===== src/rtl/la_cellbist_pkg.sv =====
// Shared stdlib BIST definitions: FSM state encoding and default MISR polynomials.
package la_cellbist_pkg;

  typedef enum logic [1:0] {
    ST_IDLE = 2'd0,
    ST_RUN  = 2'd1,
    ST_DONE = 2'd2
  } bist_state_e;

  // Default MISR feedback taps (x^SIGW term implicit) for the common widths.
  localparam logic [15:0] BIST_POLY16 = 16'h1021;
  localparam logic [7:0]  BIST_POLY8  = 8'h07;

endpackage


===== src/rtl/la_misr.sv =====
// Multiple-input signature register compacting one cell output bit per update.
module la_misr
  import la_cellbist_pkg::*;
#(
  parameter int              SIGW = 16,
  parameter logic [SIGW-1:0] POLY = SIGW'(BIST_POLY16),
  parameter string           PROP = "DEFAULT"
) (
  input  logic            clk,
  input  logic            nreset,
  input  logic            clear,
  input  logic            en,
  input  logic            din,
  output logic [SIGW-1:0] sig
);

  logic [SIGW-1:0] sig_q;
  logic [SIGW-1:0] sig_step;

  // Shift left, fold the outgoing MSB back through the polynomial, inject din at bit 0.
  assign sig_step = {sig_q[SIGW-2:0], 1'b0}
                  ^ (sig_q[SIGW-1] ? POLY : '0)
                  ^ {{(SIGW-1){1'b0}}, din};

  assign sig = sig_q;

  if (PROP == "NOENABLE") begin : g_mux
    // Flows that avoid enable flops get an explicit hold mux in front of a free-running register.
    logic [SIGW-1:0] sig_d;

    // Select clear / update / hold ahead of the register.
    always_comb begin
      sig_d = sig_q;
      if (clear) begin
        sig_d = '0;
      end else if (en) begin
        sig_d = sig_step;
      end
    end

    // Signature register, synchronous active-low reset.
    always_ff @(posedge clk) begin
      if (!nreset) begin
        sig_q <= '0;
      end else begin
        sig_q <= sig_d;
      end
    end
  end else begin : g_en
    // Signature register with clear taking priority over an update.
    always_ff @(posedge clk) begin
      if (!nreset) begin
        sig_q <= '0;
      end else if (clear) begin
        sig_q <= '0;
      end else if (en) begin
        sig_q <= sig_step;
      end
    end
  end

endmodule


===== src/rtl/la_cellbist.sv =====
// Exhaustive-pattern BIST around a small combinational cell: vector generator, settle timer,
// MISR compaction of the cell output and a final compare against a golden signature.
module la_cellbist
  import la_cellbist_pkg::*;
#(
  parameter int              N      = 5,
  parameter int              SETTLE = 2,
  parameter int              SIGW   = 16,
  parameter logic [SIGW-1:0] POLY   = SIGW'(BIST_POLY16),
  parameter string           PROP   = "DEFAULT"
) (
  input  logic            clk,
  input  logic            nreset,
  input  logic            start,
  input  logic [SIGW-1:0] golden,
  output logic [N-1:0]    dut_in,
  input  logic            dut_z,
  output logic            busy,
  output logic            done,
  output logic            pass,
  output logic [SIGW-1:0] signature
);

  localparam int             SCW         = $clog2(SETTLE + 1);
  localparam logic [SCW-1:0] SETTLE_LAST = SCW'(SETTLE - 1);
  localparam logic [N-1:0]   VEC_LAST    = '1;

  bist_state_e     state_q, state_d;
  logic [N-1:0]    vec_q, vec_d;
  logic [SCW-1:0]  settle_q, settle_d;
  logic            pass_q, pass_d;
  logic            misr_clear;
  logic            misr_en;
  logic [SIGW-1:0] misr_next;

  // The value the MISR will take on an update edge; used so pass reflects the final signature.
  assign misr_next = {signature[SIGW-2:0], 1'b0}
                   ^ (signature[SIGW-1] ? POLY : '0)
                   ^ {{(SIGW-1){1'b0}}, dut_z};

  // Next-state and datapath control: start a run, hold each vector SETTLE cycles, finish on all-ones.
  always_comb begin
    state_d    = state_q;
    vec_d      = vec_q;
    settle_d   = settle_q;
    pass_d     = pass_q;
    misr_clear = 1'b0;
    misr_en    = 1'b0;
    case (state_q)
      ST_IDLE, ST_DONE: begin
        if (start) begin
          state_d    = ST_RUN;
          vec_d      = '0;
          settle_d   = '0;
          pass_d     = 1'b0;
          misr_clear = 1'b1;
        end
      end
      ST_RUN: begin
        if (settle_q == SETTLE_LAST) begin
          misr_en = 1'b1;
          if (vec_q == VEC_LAST) begin
            state_d = ST_DONE;
            pass_d  = (misr_next == golden);
          end else begin
            vec_d    = vec_q + N'(1);
            settle_d = '0;
          end
        end else begin
          settle_d = settle_q + SCW'(1);
        end
      end
      default: begin
        state_d = ST_IDLE;
      end
    endcase
  end

  // State, vector, settle and pass registers; reset abandons any run in progress.
  always_ff @(posedge clk) begin
    if (!nreset) begin
      state_q  <= ST_IDLE;
      vec_q    <= '0;
      settle_q <= '0;
      pass_q   <= 1'b0;
    end else begin
      state_q  <= state_d;
      vec_q    <= vec_d;
      settle_q <= settle_d;
      pass_q   <= pass_d;
    end
  end

  la_misr #(
    .SIGW (SIGW),
    .POLY (POLY),
    .PROP (PROP)
  ) u_misr (
    .clk    (clk),
    .nreset (nreset),
    .clear  (misr_clear),
    .en     (misr_en),
    .din    (dut_z),
    .sig    (signature)
  );

  // Stimulus comes straight from the vector flops so the cell sees glitch-free inputs.
  assign dut_in = vec_q;
  assign busy   = (state_q == ST_RUN);
  assign done   = (state_q == ST_DONE);
  assign pass   = pass_q;

endmodule


===== config.mk =====
export PLATFORM = ihp-sg13g2
export DESIGN_NAME = la_cellbist
export DESIGN_NICKNAME = d
export VERILOG_FILES = /design/src/rtl/la_cellbist_pkg.sv /design/src/rtl/la_misr.sv /design/src/rtl/la_cellbist.sv
export SDC_FILE = /design/constraint.sdc
export NUM_CORES = 1
export LEC_CHECK = 0
export ABC_AREA = 1
export BUFFER_PORTS_ARGS = -buffer_cell sg13g2_buf_2
export CAP_MARGIN = 10
export CORE_MARGIN = 20
export CORE_UTILIZATION = 48
export CTS_CLUSTER_DIAMETER = 30
export DETAILED_ROUTE_END_ITERATION = 8
export HOLD_SLACK_MARGIN = 0.06
export PLACE_DENSITY = 0.79
export SYNTH_ARGS = -nofsm -noshare
export SYNTH_HDL_FRONTEND = slang
export SYNTH_SLANG_ARGS = --single-unit

===== constraint.sdc =====
create_clock -name clk -period 1 [get_ports clk]
set_input_delay 0.2 -clock clk [delete_from_list [all_inputs] [get_ports clk]]
set_output_delay 0.2 -clock clk [all_outputs]
set_load 0.05 [all_outputs]

**Word-level counts from Yosys, hierarchy flattened**

Index checks and enable logic that the tools add are counted.

- Add/sub/neg operators: 2
- Equality and inequality tests: 10
- Multiplexer cells: 21
- Bitwise gates (word level): 3
- Reductions and logical operators: 8

Operator list:

| cell | number |
|---|---|
| == test 16 bit | 1 |
| bitwise XOR 16 x 1 -> 16 bit | 1 |
| bitwise XOR 16 bit | 1 |
| 2-to-1 mux 5 bit | 3 |
| 2-to-1 mux 13 bit | 1 |
| 2-to-1 mux 2 bit | 6 |
| one-hot mux 5 bit (2 select lines) | 1 |
| one-hot mux 2 bit (2 select lines) | 2 |
| AND reduction 4 bit | 2 |
| 2-to-1 mux 1 bit | 7 |
| AND reduction 3 bit | 2 |
| adder 5 x 1 -> 5 bit (second input constant) | 1 |
| == test 5 bit (second input constant) | 1 |
| == test 2 x 1 -> 1 bit (second input constant) | 2 |
| != test 2 x 1 -> 1 bit (second input constant) | 2 |
| != test 2 bit (second input constant) | 2 |
| OR reduction 2 bit | 2 |
| != test 3 bit (second input constant) | 1 |
| adder 2 x 1 -> 2 bit (second input constant) | 1 |
| == test 2 bit (second input constant) | 1 |
| zero test 2 bit | 1 |
| one-hot mux 1 bit (2 select lines) | 1 |
| nonzero test 2 bit | 1 |
| NOT 1 bit | 1 |

- Register bits after elaboration: 26
- Bits of input ports: 20
- Output and inout bits: 24
- Logic and storage cells: 49

**Depth between registers and ports, before layout**

Gate-level depths: netlist of run 1.

- Word-level depth: 7
- Mapped depth: 9
- Gate-level depth less buffers: 9

**By module**

Synthesis of run 1 repeated with hierarchy kept, for this count alone.

- Cells, all modules: 230
- Area, all modules: 3064.5 um^2

By module, submodules not included:

| module | times used | cells an instance | area an instance (um^2) | sequential area each (um^2) |
|---|---|---|---|---|
| la_cellbist | 1 | 141 | 1535.0 | 489.9 |
| la_misr | 1 | 89 | 1529.5 | 783.8 |

**Least setup slack after synthesis of run 1**

No wires, ideal clock.

- Kind: register to register
- Start point: register state_q[0]
- End point: register settle_q[0]
- Setup time: 120 ps
- Arrival: 1088 ps
- Data required time: 880 ps
- Slack: -208 ps
- Stages on the path, launching flop included: 10
- Path buffers: 0
- Clock period less this slack: 1208 ps
- Cells stage by stage: dfrbpq_1 > inv_4 > nor2_2 > inv_2 > o21ai_1 > inv_2 > nand3_1 > nand2_1 > nand2_1 > nor2b_2

- Elaborated cells on any way between the ends: 9
- Those cells by class: 4 x eq/ne; 1 x mux; 4 x reduce/logical

RTL lines:

| item | line | source |
|---|---|---|
| start, declared | la_cellbist.sv:28 | `bist_state_e state_q, state_d;` |
| start signal, assigned | la_cellbist.sv:87 | `state_q <= state_d;` |
| == test 2 x 1 -> 1 bit (*) | n/a |  |
| via busy | la_cellbist.sv:18 | `output logic busy,` |
| != test 3 bit (no line) / nonzero test 2 bit (equally long branches) | n/a |  |
| AND reduction 3 bit (no line) | n/a |  |
| end signal, assigned | la_cellbist.sv:89 | `settle_q <= settle_d;` |
| end, declared | la_cellbist.sv:30 | `logic [SCW-1:0] settle_q, settle_d;` |

Mark *: on every way through the listed nets, which the timed path passes. The rest lies on a longest branch.
A chain may end at the register's enable or synchronous reset.

**Worst setup path in the final report of run 1**

- Start point: register state_q[0]
- End point: output port busy

- Word-level cells in the longest chain between the ends: 1

Ends and longest elaborated chain:

| item | line | source |
|---|---|---|
| == test 2 x 1 -> 1 bit | la_cellbist.sv:109 | `assign busy = (state_q == ST_RUN);` |
| end, declared | la_cellbist.sv:18 |  |

No other way between the ends.

==> results by group, run 1 <==
Outcome
  • Run status: complete, but fails checks
  • Violations in the final reports: setup timing

Power
  • Cell area power density: 612.2 nW/um^2
  • Static Leak: 126.7 nW
  • Sw Share: 20.62%
  • Total Power Consumption: 2.250 mW
  • Power share of the clock group: 19.2%
  • Int Power: 1.786 mW
  • Combinational fraction of design power: 15.6%
  • Share of power burned in registers: 65.2%
  • Worst vdd ir: 11500 uV
  • P_sw: 0.4641 mW

Place
  • Inst Count DP: 295
  • Half-perimeter wire length after placement: 4704 um
  • Cell area after placement: 3458 um^2
  • Placer congestion estimate: 0.5194
  • Port Buffer Count: 43

CTS
  • H-tree depth: 2
  • Clock-pin transition on the worst setup and hold timing paths: 0.05 ns
  • # hold bufs at CTS: 0
  • Longest Clk Path Bufs: 2
  • Clock buffer count from CTS: 5
  • TritonCTS clock tree: done
  • CTS root buffer: buf_4
  • Clock network latency to the later pin of the worst-skew pair: 0.20 ns
  • Clock sinks: 26

Final layout
  • Fillcell total: 304
  • Number of nets in the final layout: 329
  • Share of final-layout standard cells stronger than drive strength 1: 25.48%
  • Area Growth Syn to Fin: 30.79%
  • Final Cell Area: 3676 um^2
  • Multi-input gate area: 1259 um^2
  • Sequential standard cell area: 1279 um^2
  • Inserted Diodes: 0
  • Most frequent standard cell in the layout excluding fill and tap cells: buf_2
  • Commonest non-fill, non-tap cells in the layout: 45 x buf_2, 36 x nand2_1, 32 x inv_1
  • Count of placed standard cells in the final layout, fillers left out: 310

Detailed routing
  • WL final: 5870 um
  • WL Metal2: 3222 um
  • Starting DRT DRC Count: 48
  • Wire length on Metal4: 131 um
  • DR WL Metal3: 2516 um
  • Routed length per placed instance: 18.94 um
  • Count of TritonRoute iterations in the first routing pass: 4
  • Residual antenna-violating net count after detailed routing: 0
  • Vias per inst: 4.865
  • Residual DRC count: 0
  • Total vias in the final route: 1508

Worst setup path
  • Kind of start point of the critical path: register
  • Worst endpoint required time: 0.80 ns
  • Largest fanout on the critical path: 5
  • Kind of end point of the critical path: output pin
  • Arrival time worst endpoint: 0.81 ns
  • Critical path type: register to output pin

Synthesis
  • Number of standard cells after synthesis: 218
  • Register bit total from synthesis: 26
  • Unique masters post-synth: 21
  • Avg Inst Size Synth: 12.89 um^2
  • Post-synthesis cell area: 2811 um^2
  • Number of warnings reported in the yosys synthesis log: 1
  • Sequential share of the synthesized area: 45.32%

STA
  • Clock tree skew after final layout: 0.007076 ns
  • Total setup violations reported at the end of the flow: 4
  • Worst slack on hold paths: 0.1766 ns
  • RSZ-0062 raised after global routing: true
  • Final worst setup slack: -0.01395 ns
  • Maximum frequency from static timing analysis: 0.9862 GHz
  • Final hold vios: 0
  • Transition time at the pin with the least slew margin: 0.1999 ns
  • Final count of pins violating max slew: 0
  • Period Utilization, post-route: 101.4%
  • Clock period minus final worst setup slack: 1.014 ns
  • Number of max-fanout violations in the final report: 0
  • Relative max-transition margin: 92.03%
  • Accumulated negative setup slack: -0.03308 ns

Floorplanning
  • Floorplan die width: 116.5 um
  • Std-Cell Rows: 19
  • Inserted tap cell count: 0
  • Total core area: 5481 um^2
  • Count of boundary I/O pins: 44
  • Full die area: 13580 um^2
  • Initial Utilization: 51.27%
  • Height of the chip: 116.5 um

GRT
  • Vias in the first global route: 1504
  • Number of antenna violations at the first check in global routing: 0
  • Gr usage total: 5.974%
  • Wire length of the first global-routing pass: 9122 um
  • Maximum number of pins on one net before global-route repair: 9
  • Global route overflow: 0

Worst hold path
  • HP Class: input pin to register

Flow run
  • Max-cap check violation count: 0
cells by family (layout without fill, tap and decap cells):
| kind of cell | count (synthesis) | count (layout) | synth area share (%) |
|---|---|---|---|
| other cells | 1 | 26 | 0.2582 |
| buf+inv | 52 | 119 | 11.49 |
| compound gates | 45 | 45 | 14.91 |
| simple gates | 88 | 88 | 24.92 |
| flops | 26 | 26 | 45.32 |
| xor+xnor | 6 | 6 | 3.099 |
synth_stat cells, drive strengths merged:
cell,instances,area [um^2]
a21oi,24,228.6
and2,2,18.14
and3,1,12.70
buf,17,123.4
dfrbpq,26,1274
inv,35,199.6
nand2,46,333.8
nand2b,11,99.79
nand3,8,72.58
nor2,14,105.2
nor2b,5,48.99
nor3,1,9.072
o21ai,21,190.5
tiehi,1,7.258
xnor2,3,43.55
xor2,3,43.55
area by class of cell:
type | instances | area share [%]
tie cells | 26 | 5.133
clock buffers | 6 | 2.172
inverters | 35 | 5.528
clock inverters | 2 | 0.2962
repair buffers | 76 | 17.82
multi-input cells | 139 | 34.25
flip-flops and latches | 26 | 34.80
layer usage:
layer / GRT usage (%) / part of all wire, %
Metal5: 0 / 0
Metal4: 0 / 2.2
Metal3: 9.288 / 43
Metal2: 15.40 / 55
state kept, by name, indices dropped and copies added, names as in the netlist:
name	count
dut_in	5
u_misr.sig	16
state_q	2
settle_q	2
pass	1
final timing paths:
check | from | to | slack [ns] | depth (start not counted)
min reg2reg | settle_q[1] | settle_q[1] | 0.28 | 2
max | state_q[0] | busy | -0.01 | 4
max reg2reg | state_q[0] | settle_q[0] | -0.01 | 9
min | nreset | settle_q[0] | 0.18 | 3
through the flow:
stage,utilization (%),setup slack (ns)
floorplan,-,-0.1840
global placement,62.96,0.01595
detailed placement,63.09,0.001015
CTS,65.14,0.0004977
global route,67.06,-0.09626
finish,67.06,-0.01395
timing repair:
action / in CTS / in global routing
resized for setup: 2 / 20
setup buffers: 2 / 6
endpoints found under the setup margin: 7 / 22
pin swaps: 3 / 14
gates cloned: 0 / 0
worst max-delay path: stages, from the launching register on:
cell and delay, ns:
dfrbpq_2 0.20, inv_4 0.03, nor2_2 0.10, buf_2 0.14
buf_4 0.14
power groups by stage:
stage,registers [mW],clock network [mW],logic [mW]
2_1_floorplan,1.50,0,0.197
5_1_grt,1.47,0.484,0.387
3_3_place_gp,1.48,0,0.311
3_5_place_dp,1.49,0,0.318
6_report,1.47,0.433,0.350
4_1_cts,1.46,0.449,0.325
No activity file was read; power rests on OpenSTA's default activity.
==> run 2: changes to the inputs <==
--- a/config.mk
+++ b/config.mk
@@ -8,8 +8,10 @@
 export ABC_AREA = 1
 export BUFFER_PORTS_ARGS = -buffer_cell sg13g2_buf_2
 export CAP_MARGIN = 10
+export CORE_ASPECT_RATIO = 1.4
 export CORE_MARGIN = 20
 export CORE_UTILIZATION = 48
+export CTS_BUF_LIST = sg13g2_buf_8 sg13g2_buf_16
 export CTS_CLUSTER_DIAMETER = 30
 export DETAILED_ROUTE_END_ITERATION = 8
 export HOLD_SLACK_MARGIN = 0.06
==> run 2 against run 1 <==
  * The flow now finishes without violations
  * Highest routed layer unchanged
  * Count of clock-buffer cells in the layout is 1 lower
  * Critical path type is now register to register
  * Largest power group unchanged
  * Flip-flop and latch count did not move
  * Worst setup slack improved by 0.026 ns
  * Clock power rose by 49%
  * Final cell count decreased by 3.9%
  * Wire length down 4.5%
==> results by group, run 2 (synthesized netlist as in run 1, its figures left out) <==
Detailed routing
  • Total vias in the final route: 1459
  • Routed length per placed instance: 18.81 um
  • Residual DRC count: 0
  • Starting DRT DRC Count: 81
  • WL final: 5605 um
  • Vias per inst: 4.896
  • WL Metal2: 3312 um
  • DR WL Metal3: 2094 um
  • Count of TritonRoute iterations in the first routing pass: 4
  • Residual antenna-violating net count after detailed routing: 0
  • Wire length on Metal4: 199 um

Place
  • Placer congestion estimate: 0.5028
  • Inst Count DP: 287
  • Half-perimeter wire length after placement: 4648 um
  • Port Buffer Count: 43

STA
  • RSZ-0062 raised after global routing: true
  • Accumulated negative setup slack: 0 ns
  • Relative max-transition margin: 92.22%
  • Number of max-fanout violations in the final report: 0
  • Final hold vios: 0
  • Clock period minus final worst setup slack: 0.9879 ns
  • Transition time at the pin with the least slew margin: 0.1952 ns
  • Clock tree skew after final layout: 0.003511 ns
  • Maximum frequency from static timing analysis: 1.012 GHz
  • Final count of pins violating max slew: 0
  • Period Utilization, post-route: 98.79%
  • Total setup violations reported at the end of the flow: 0

GRT
  • Vias in the first global route: 1441
  • Gr usage total: 6.002%
  • Maximum number of pins on one net before global-route repair: 9
  • Wire length of the first global-routing pass: 8740 um
  • Global route overflow: 0
  • Number of antenna violations at the first check in global routing: 0

Power
  • P_sw: 0.4905 mW
  • Cell area power density: 680.7 nW/um^2
  • Combinational fraction of design power: 13.2%
  • Static Leak: 134.7 nW
  • Int Power: 1.954 mW
  • Power share of the clock group: 26.5%
  • Worst vdd ir: 5338 uV
  • Share of power burned in registers: 60.3%
  • Sw Share: 20.07%

Final layout
  • Commonest non-fill, non-tap cells in the layout: 44 x buf_2, 40 x nand2_1, 34 x inv_1
  • Inserted Diodes: 0
  • Most frequent standard cell in the layout excluding fill and tap cells: buf_2
  • Count of placed standard cells in the final layout, fillers left out: 298
  • Number of flip-flops under the largest register name: 16
  • Number of nets in the final layout: 317
  • Area Growth Syn to Fin: 27.76%
  • Share of final-layout standard cells stronger than drive strength 1: 23.15%

Floorplanning
  • Count of boundary I/O pins: 44
  • Floorplan die width: 104.7 um
  • Initial Utilization: 50.26%
  • Total core area: 5592 um^2
  • Full die area: 13660 um^2
  • Inserted tap cell count: 0
  • Std-Cell Rows: 23
  • Height of the chip: 130.5 um

CTS
  • Clock buffer count from CTS: 5
  • TritonCTS clock tree: done
  • CTS root buffer: buf_8
  • Longest Clk Path Bufs: 2
  • Clock-pin transition on the worst setup and hold timing paths: 0.03 ns
  • Clock network latency to the later pin of the worst-skew pair: 0.15 ns
  • Clock sinks: 26
  • H-tree depth: 2

Worst setup path
  • Worst endpoint required time: 1.03 ns
  • Kind of end point of the critical path: register
  • Arrival time worst endpoint: 1.01 ns
  • Largest fanout on the critical path: 4
  • Kind of start point of the critical path: register
  • Critical path type: register to register

Worst hold path
  • HP Class: input pin to register

Flow run
  • Max-cap check violation count: 0

Outcome
  • Run status: completed
run 2: metrics by stage:
step / util [%] / power (mW) / worst slack, ns / hold WS (ns) / area, um^2
floorplan: - / 1.696 / -0.1840 / 0.2533 / 2999
global placement: 60.77 / 1.790 / 0.01286 / 0.2701 / 3398
detailed placement: 60.77 / 1.796 / -0.009397 / 0.2749 / 3398
CTS: 63.37 / 2.452 / 0.001253 / 0.2302 / 3544
global route: 64.21 / 2.532 / -0.05319 / 0.2314 / 3591
finish: 64.21 / 2.444 / 0.01210 / 0.2369 / 3591
run 2: repair_timing:
item | 4_1_cts | 5_1_grt
resized for setup | 2 | 9
hold endpoints to repair | 0 | 0
endpoints found under the setup margin | 3 | 26
pin swaps | 1 | 5
hold buffers | 0 | 0
setup buffers | 1 | 2
run 2: layout make-up:
class	count	area, um^2
timing repair buffer	64	551.6
clock buffer	5	117.9
inverter	35	201.4
multi-input combinational	139	1236
clock inverter	3	16.33
fill	337	2001
tie	26	188.7
sequential	26	1279
run 2: critical path, stage by stage, from the launching register on:
cell	delay [ns]
dfrbpq_1	0.20
nor2_2	0.12
inv_2	0.04
o21ai_1	0.17
inv_2	0.07
nand3_1	0.06
nand2_1	0.07
nand2_1	0.04
nor2b_2	0.09
run 2: routing by layer:
layer | vias to the layer above | track usage [%] | share of wire, %
Metal1 | 826 | - | -
Metal2 | 611 | 17.04 | 59
Metal3 | 22 | 7.976 | 37
Metal4 | 0 | 0.1411 | 3.6
Metal5 | - | 0 | 0
run 2: power by group through the flow:
stage / sequential [mW] / clock [mW] / combinational (mW)
after global placement: 1.49 / 0 / 0.304
after CTS: 1.47 / 0.666 / 0.312
after global routing: 1.48 / 0.699 / 0.357
after floorplan: 1.50 / 0 / 0.197
after detailed placement: 1.49 / 0 / 0.309
final: 1.47 / 0.647 / 0.323
run 2: path summary, 6_finish.rpt:
| kind | startpoint | endpoint | slack (ns) | depth (start not counted) |
|---|---|---|---|---|
| worst min register to register | settle_q[1] | settle_q[1] | 0.28 | 2 |
| worst max-delay path | state_q[1] | settle_q[0] | 0.01 | 8 |
| worst max register to register | state_q[1] | settle_q[0] | 0.01 | 8 |
| worst min-delay path | nreset | settle_q[0] | 0.24 | 3 |
==> run 3: changes to the inputs <==
--- a/config.mk
+++ b/config.mk
@@ -8,14 +8,14 @@
 export ABC_AREA = 1
 export BUFFER_PORTS_ARGS = -buffer_cell sg13g2_buf_2
 export CAP_MARGIN = 10
-export CORE_ASPECT_RATIO = 1.4
+export CORE_ASPECT_RATIO = 1.2
 export CORE_MARGIN = 20
-export CORE_UTILIZATION = 48
+export CORE_UTILIZATION = 54
 export CTS_BUF_LIST = sg13g2_buf_8 sg13g2_buf_16
 export CTS_CLUSTER_DIAMETER = 30
 export DETAILED_ROUTE_END_ITERATION = 8
 export HOLD_SLACK_MARGIN = 0.06
-export PLACE_DENSITY = 0.79
+export PLACE_DENSITY = 0.84
 export SYNTH_ARGS = -nofsm -noshare
 export SYNTH_HDL_FRONTEND = slang
 export SYNTH_SLANG_ARGS = --single-unit
==> constraint.sdc (replaced) <==
create_clock -name clk -period 1.1 [get_ports clk]
set_input_delay 0.22 -clock clk [delete_from_list [all_inputs] [get_ports clk]]
set_output_delay 0.22 -clock clk [all_outputs]
set_load 0.05 [all_outputs]
==> run 3 against run 2 <==
  * Non-clock buffer count down 7
  * Clock skew about the same
  * First-iteration DRC count rose by 12%
  * Sequential share of layout area rose by 0.39 points
  * Final cell count is 2.7% lower
  * Hold slack gained 0.021 ns
  * Via count is 0.34% lower
  * Die area fell by 7.8%
  * Register-to-register slack better by 0.07 ns
  * Count of clock-buffer cells in the layout unchanged
  * Design area down 1.2%
  * Critical endpoint is now busy
  * Largest cell class unchanged
  * Highest routed layer unchanged
==> results by group, run 3 (synthesized netlist as in run 1, its figures left out) <==
STA
  • Period Utilization, post-route: 94.44%
  • Total setup violations reported at the end of the flow: 0
  • Final hold vios: 0
  • Final count of pins violating max slew: 0
  • RSZ-0062 raised after global routing: false
  • Maximum frequency from static timing analysis: 0.9626 GHz
  • Clock tree skew after final layout: 0.003565 ns
  • Clock period minus final worst setup slack: 1.039 ns
  • Final worst setup slack: 0.06118 ns
  • Accumulated negative setup slack: 0 ns
  • Worst slack on hold paths: 0.2577 ns
  • Transition time at the pin with the least slew margin: 0.2029 ns
  • Number of max-fanout violations in the final report: 0
  • Relative max-transition margin: 91.91%

Worst setup path
  • Destination of the worst register-to-register timing path: dut_in[3]
  • Ordered list of cells on the worst path: inv_4 > nor2_2 > buf_1 > buf_2
  • Worst R2R Path Depth: 7
  • R2r startpoint: state_q[0]
  • Worst endpoint required time: 0.88 ns
  • Setup slack on the worst flop-to-flop path: 0.08 ns
  • Critical path type: register to output pin
  • Kind of end point of the critical path: output pin
  • Standard cell with the maximum stage delay on the critical path: dfrbpq_2
  • CP max stage delay: 0.20 ns
  • Largest fanout on the critical path: 6
  • Arrival time worst endpoint: 0.82 ns
  • Kind of start point of the critical path: register

Final layout
  • Number of nets in the final layout: 310
  • Share of final-layout standard cells stronger than drive strength 1: 23.10%
  • Number of flip-flops under the largest register name: 16
  • Most frequent standard cell in the layout excluding fill and tap cells: buf_2
  • Area Growth Syn to Fin: 26.21%
  • Inserted Diodes: 0
  • Commonest non-fill, non-tap cells in the layout: 44 x buf_2, 41 x nand2_1, 34 x inv_1
  • Final standard cell utilization of the core: 71.88%
  • Count of placed standard cells in the final layout, fillers left out: 290

GRT
  • Number of antenna violations at the first check in global routing: 0
  • Global route overflow: 0
  • Maximum number of pins on one net before global-route repair: 9
  • Gr usage total: 6.567%
  • Vias in the first global route: 1429
  • Wire length of the first global-routing pass: 8719 um

Detailed routing
  • Wire length on Metal4: 213 um
  • Routed length per placed instance: 19.70 um
  • Count of TritonRoute iterations in the first routing pass: 4
  • Residual DRC count: 0
  • DR WL Metal3: 2182 um
  • WL Metal2: 3316 um
  • Vias per inst: 5.014
  • Total vias in the final route: 1454
  • Starting DRT DRC Count: 91
  • Residual antenna-violating net count after detailed routing: 0
  • WL final: 5712 um

CTS
  • Clock network latency to the later pin of the worst-skew pair: 0.14 ns
  • H-tree depth: 2
  • Clock sinks: 26
  • Longest Clk Path Bufs: 2
  • Clock-pin transition on the worst setup and hold timing paths: 0.03 ns
  • TritonCTS clock tree: done
  • CTS root buffer: buf_8
  • Clock buffer count from CTS: 5

Place
  • Half-perimeter wire length after placement: 4616 um
  • Placer congestion estimate: 0.5235
  • Setup Slack @ Placement: 0.01719 ns
  • Inst Count DP: 281
  • Port Buffer Count: 43

Power
  • Worst vdd ir: 7774 uV
  • Cell area power density: 622.3 nW/um^2
  • Static Leak: 101.2 nW

Worst hold path
  • Endpoint with the worst hold slack: settle_q[0]
  • HP Class: input pin to register
  • Number of stages on the worst hold path: 3
  • Worst hold start: nreset

Flow run
  • Max-cap check violation count: 0

Outcome
  • Run status: completed

Floorplanning
  • Initial Utilization: 56.95%
  • Total core area: 4935 um^2
  • Height of the chip: 119.0 um
  • Inserted tap cell count: 0
  • Floorplan die width: 105.9 um
  • Count of boundary I/O pins: 44
  • Std-Cell Rows: 20
  • Full die area: 12600 um^2
run 3: cell type report:
class                   count  area, um^2
flip-flops and latches     26        1277
clock buffers               5       117.9
fillers                   266        1388
clock inverters             2       10.89
inverters                  35       199.6
tie cells                  26       188.7
repair buffers             57       524.4
multi-input cells         139        1228
run 3: worst max-delay path: cells and delay by family (launching register included):
kind | cells | cell delay, ns
buffers and inverters | 3 | 0.37
flip-flops | 1 | 0.20
AND/OR/NAND/NOR | 1 | 0.09
run 3: worst max path at each step:
stage	from	end	cells past startpoint
final	state_q[0]	busy	4
after global routing	dut_in[1]	settle_q[1]	8
after CTS	state_q[0]	busy	4
after detailed placement	state_q[0]	settle_q[0]	9
after global placement	start	dut_in[3]	8
after floorplan	state_q[0]	settle_q[0]	9
run 3: what timing repair did:
action / in CTS / in global routing
hold buffers: 0 / 0
setup endpoints to repair: 1 / 7
setup buffers: 1 / 1
pin swaps: 1 / 3
gates resized for setup: 0 / 6
run 3: stage by stage:
stage	power (mW)	instance area [um^2]
5_1_grt	2.281	3547
4_1_cts	2.215	3520
6_report	2.207	3547
3_3_place_gp	1.627	3384
3_5_place_dp	1.633	3384
2_1_floorplan	1.541	2997
run 3: power breakdown:
part           switching (mW)  internal (mW)
clock network           0.234          0.341
logic                   0.183          0.109
registers              0.0188           1.32
total                   0.435           1.77
run 3: metal layers:
| metal | GRT usage (%) | share of wire, % | vias to the layer above |
|---|---|---|---|
| Metal5 | 0 | 0 | - |
| Metal4 | 0 | 3.7 | 0 |
| Metal1 | - | - | 805 |
| Metal2 | 19.00 | 58 | 609 |
| Metal3 | 8.605 | 38 | 40 |
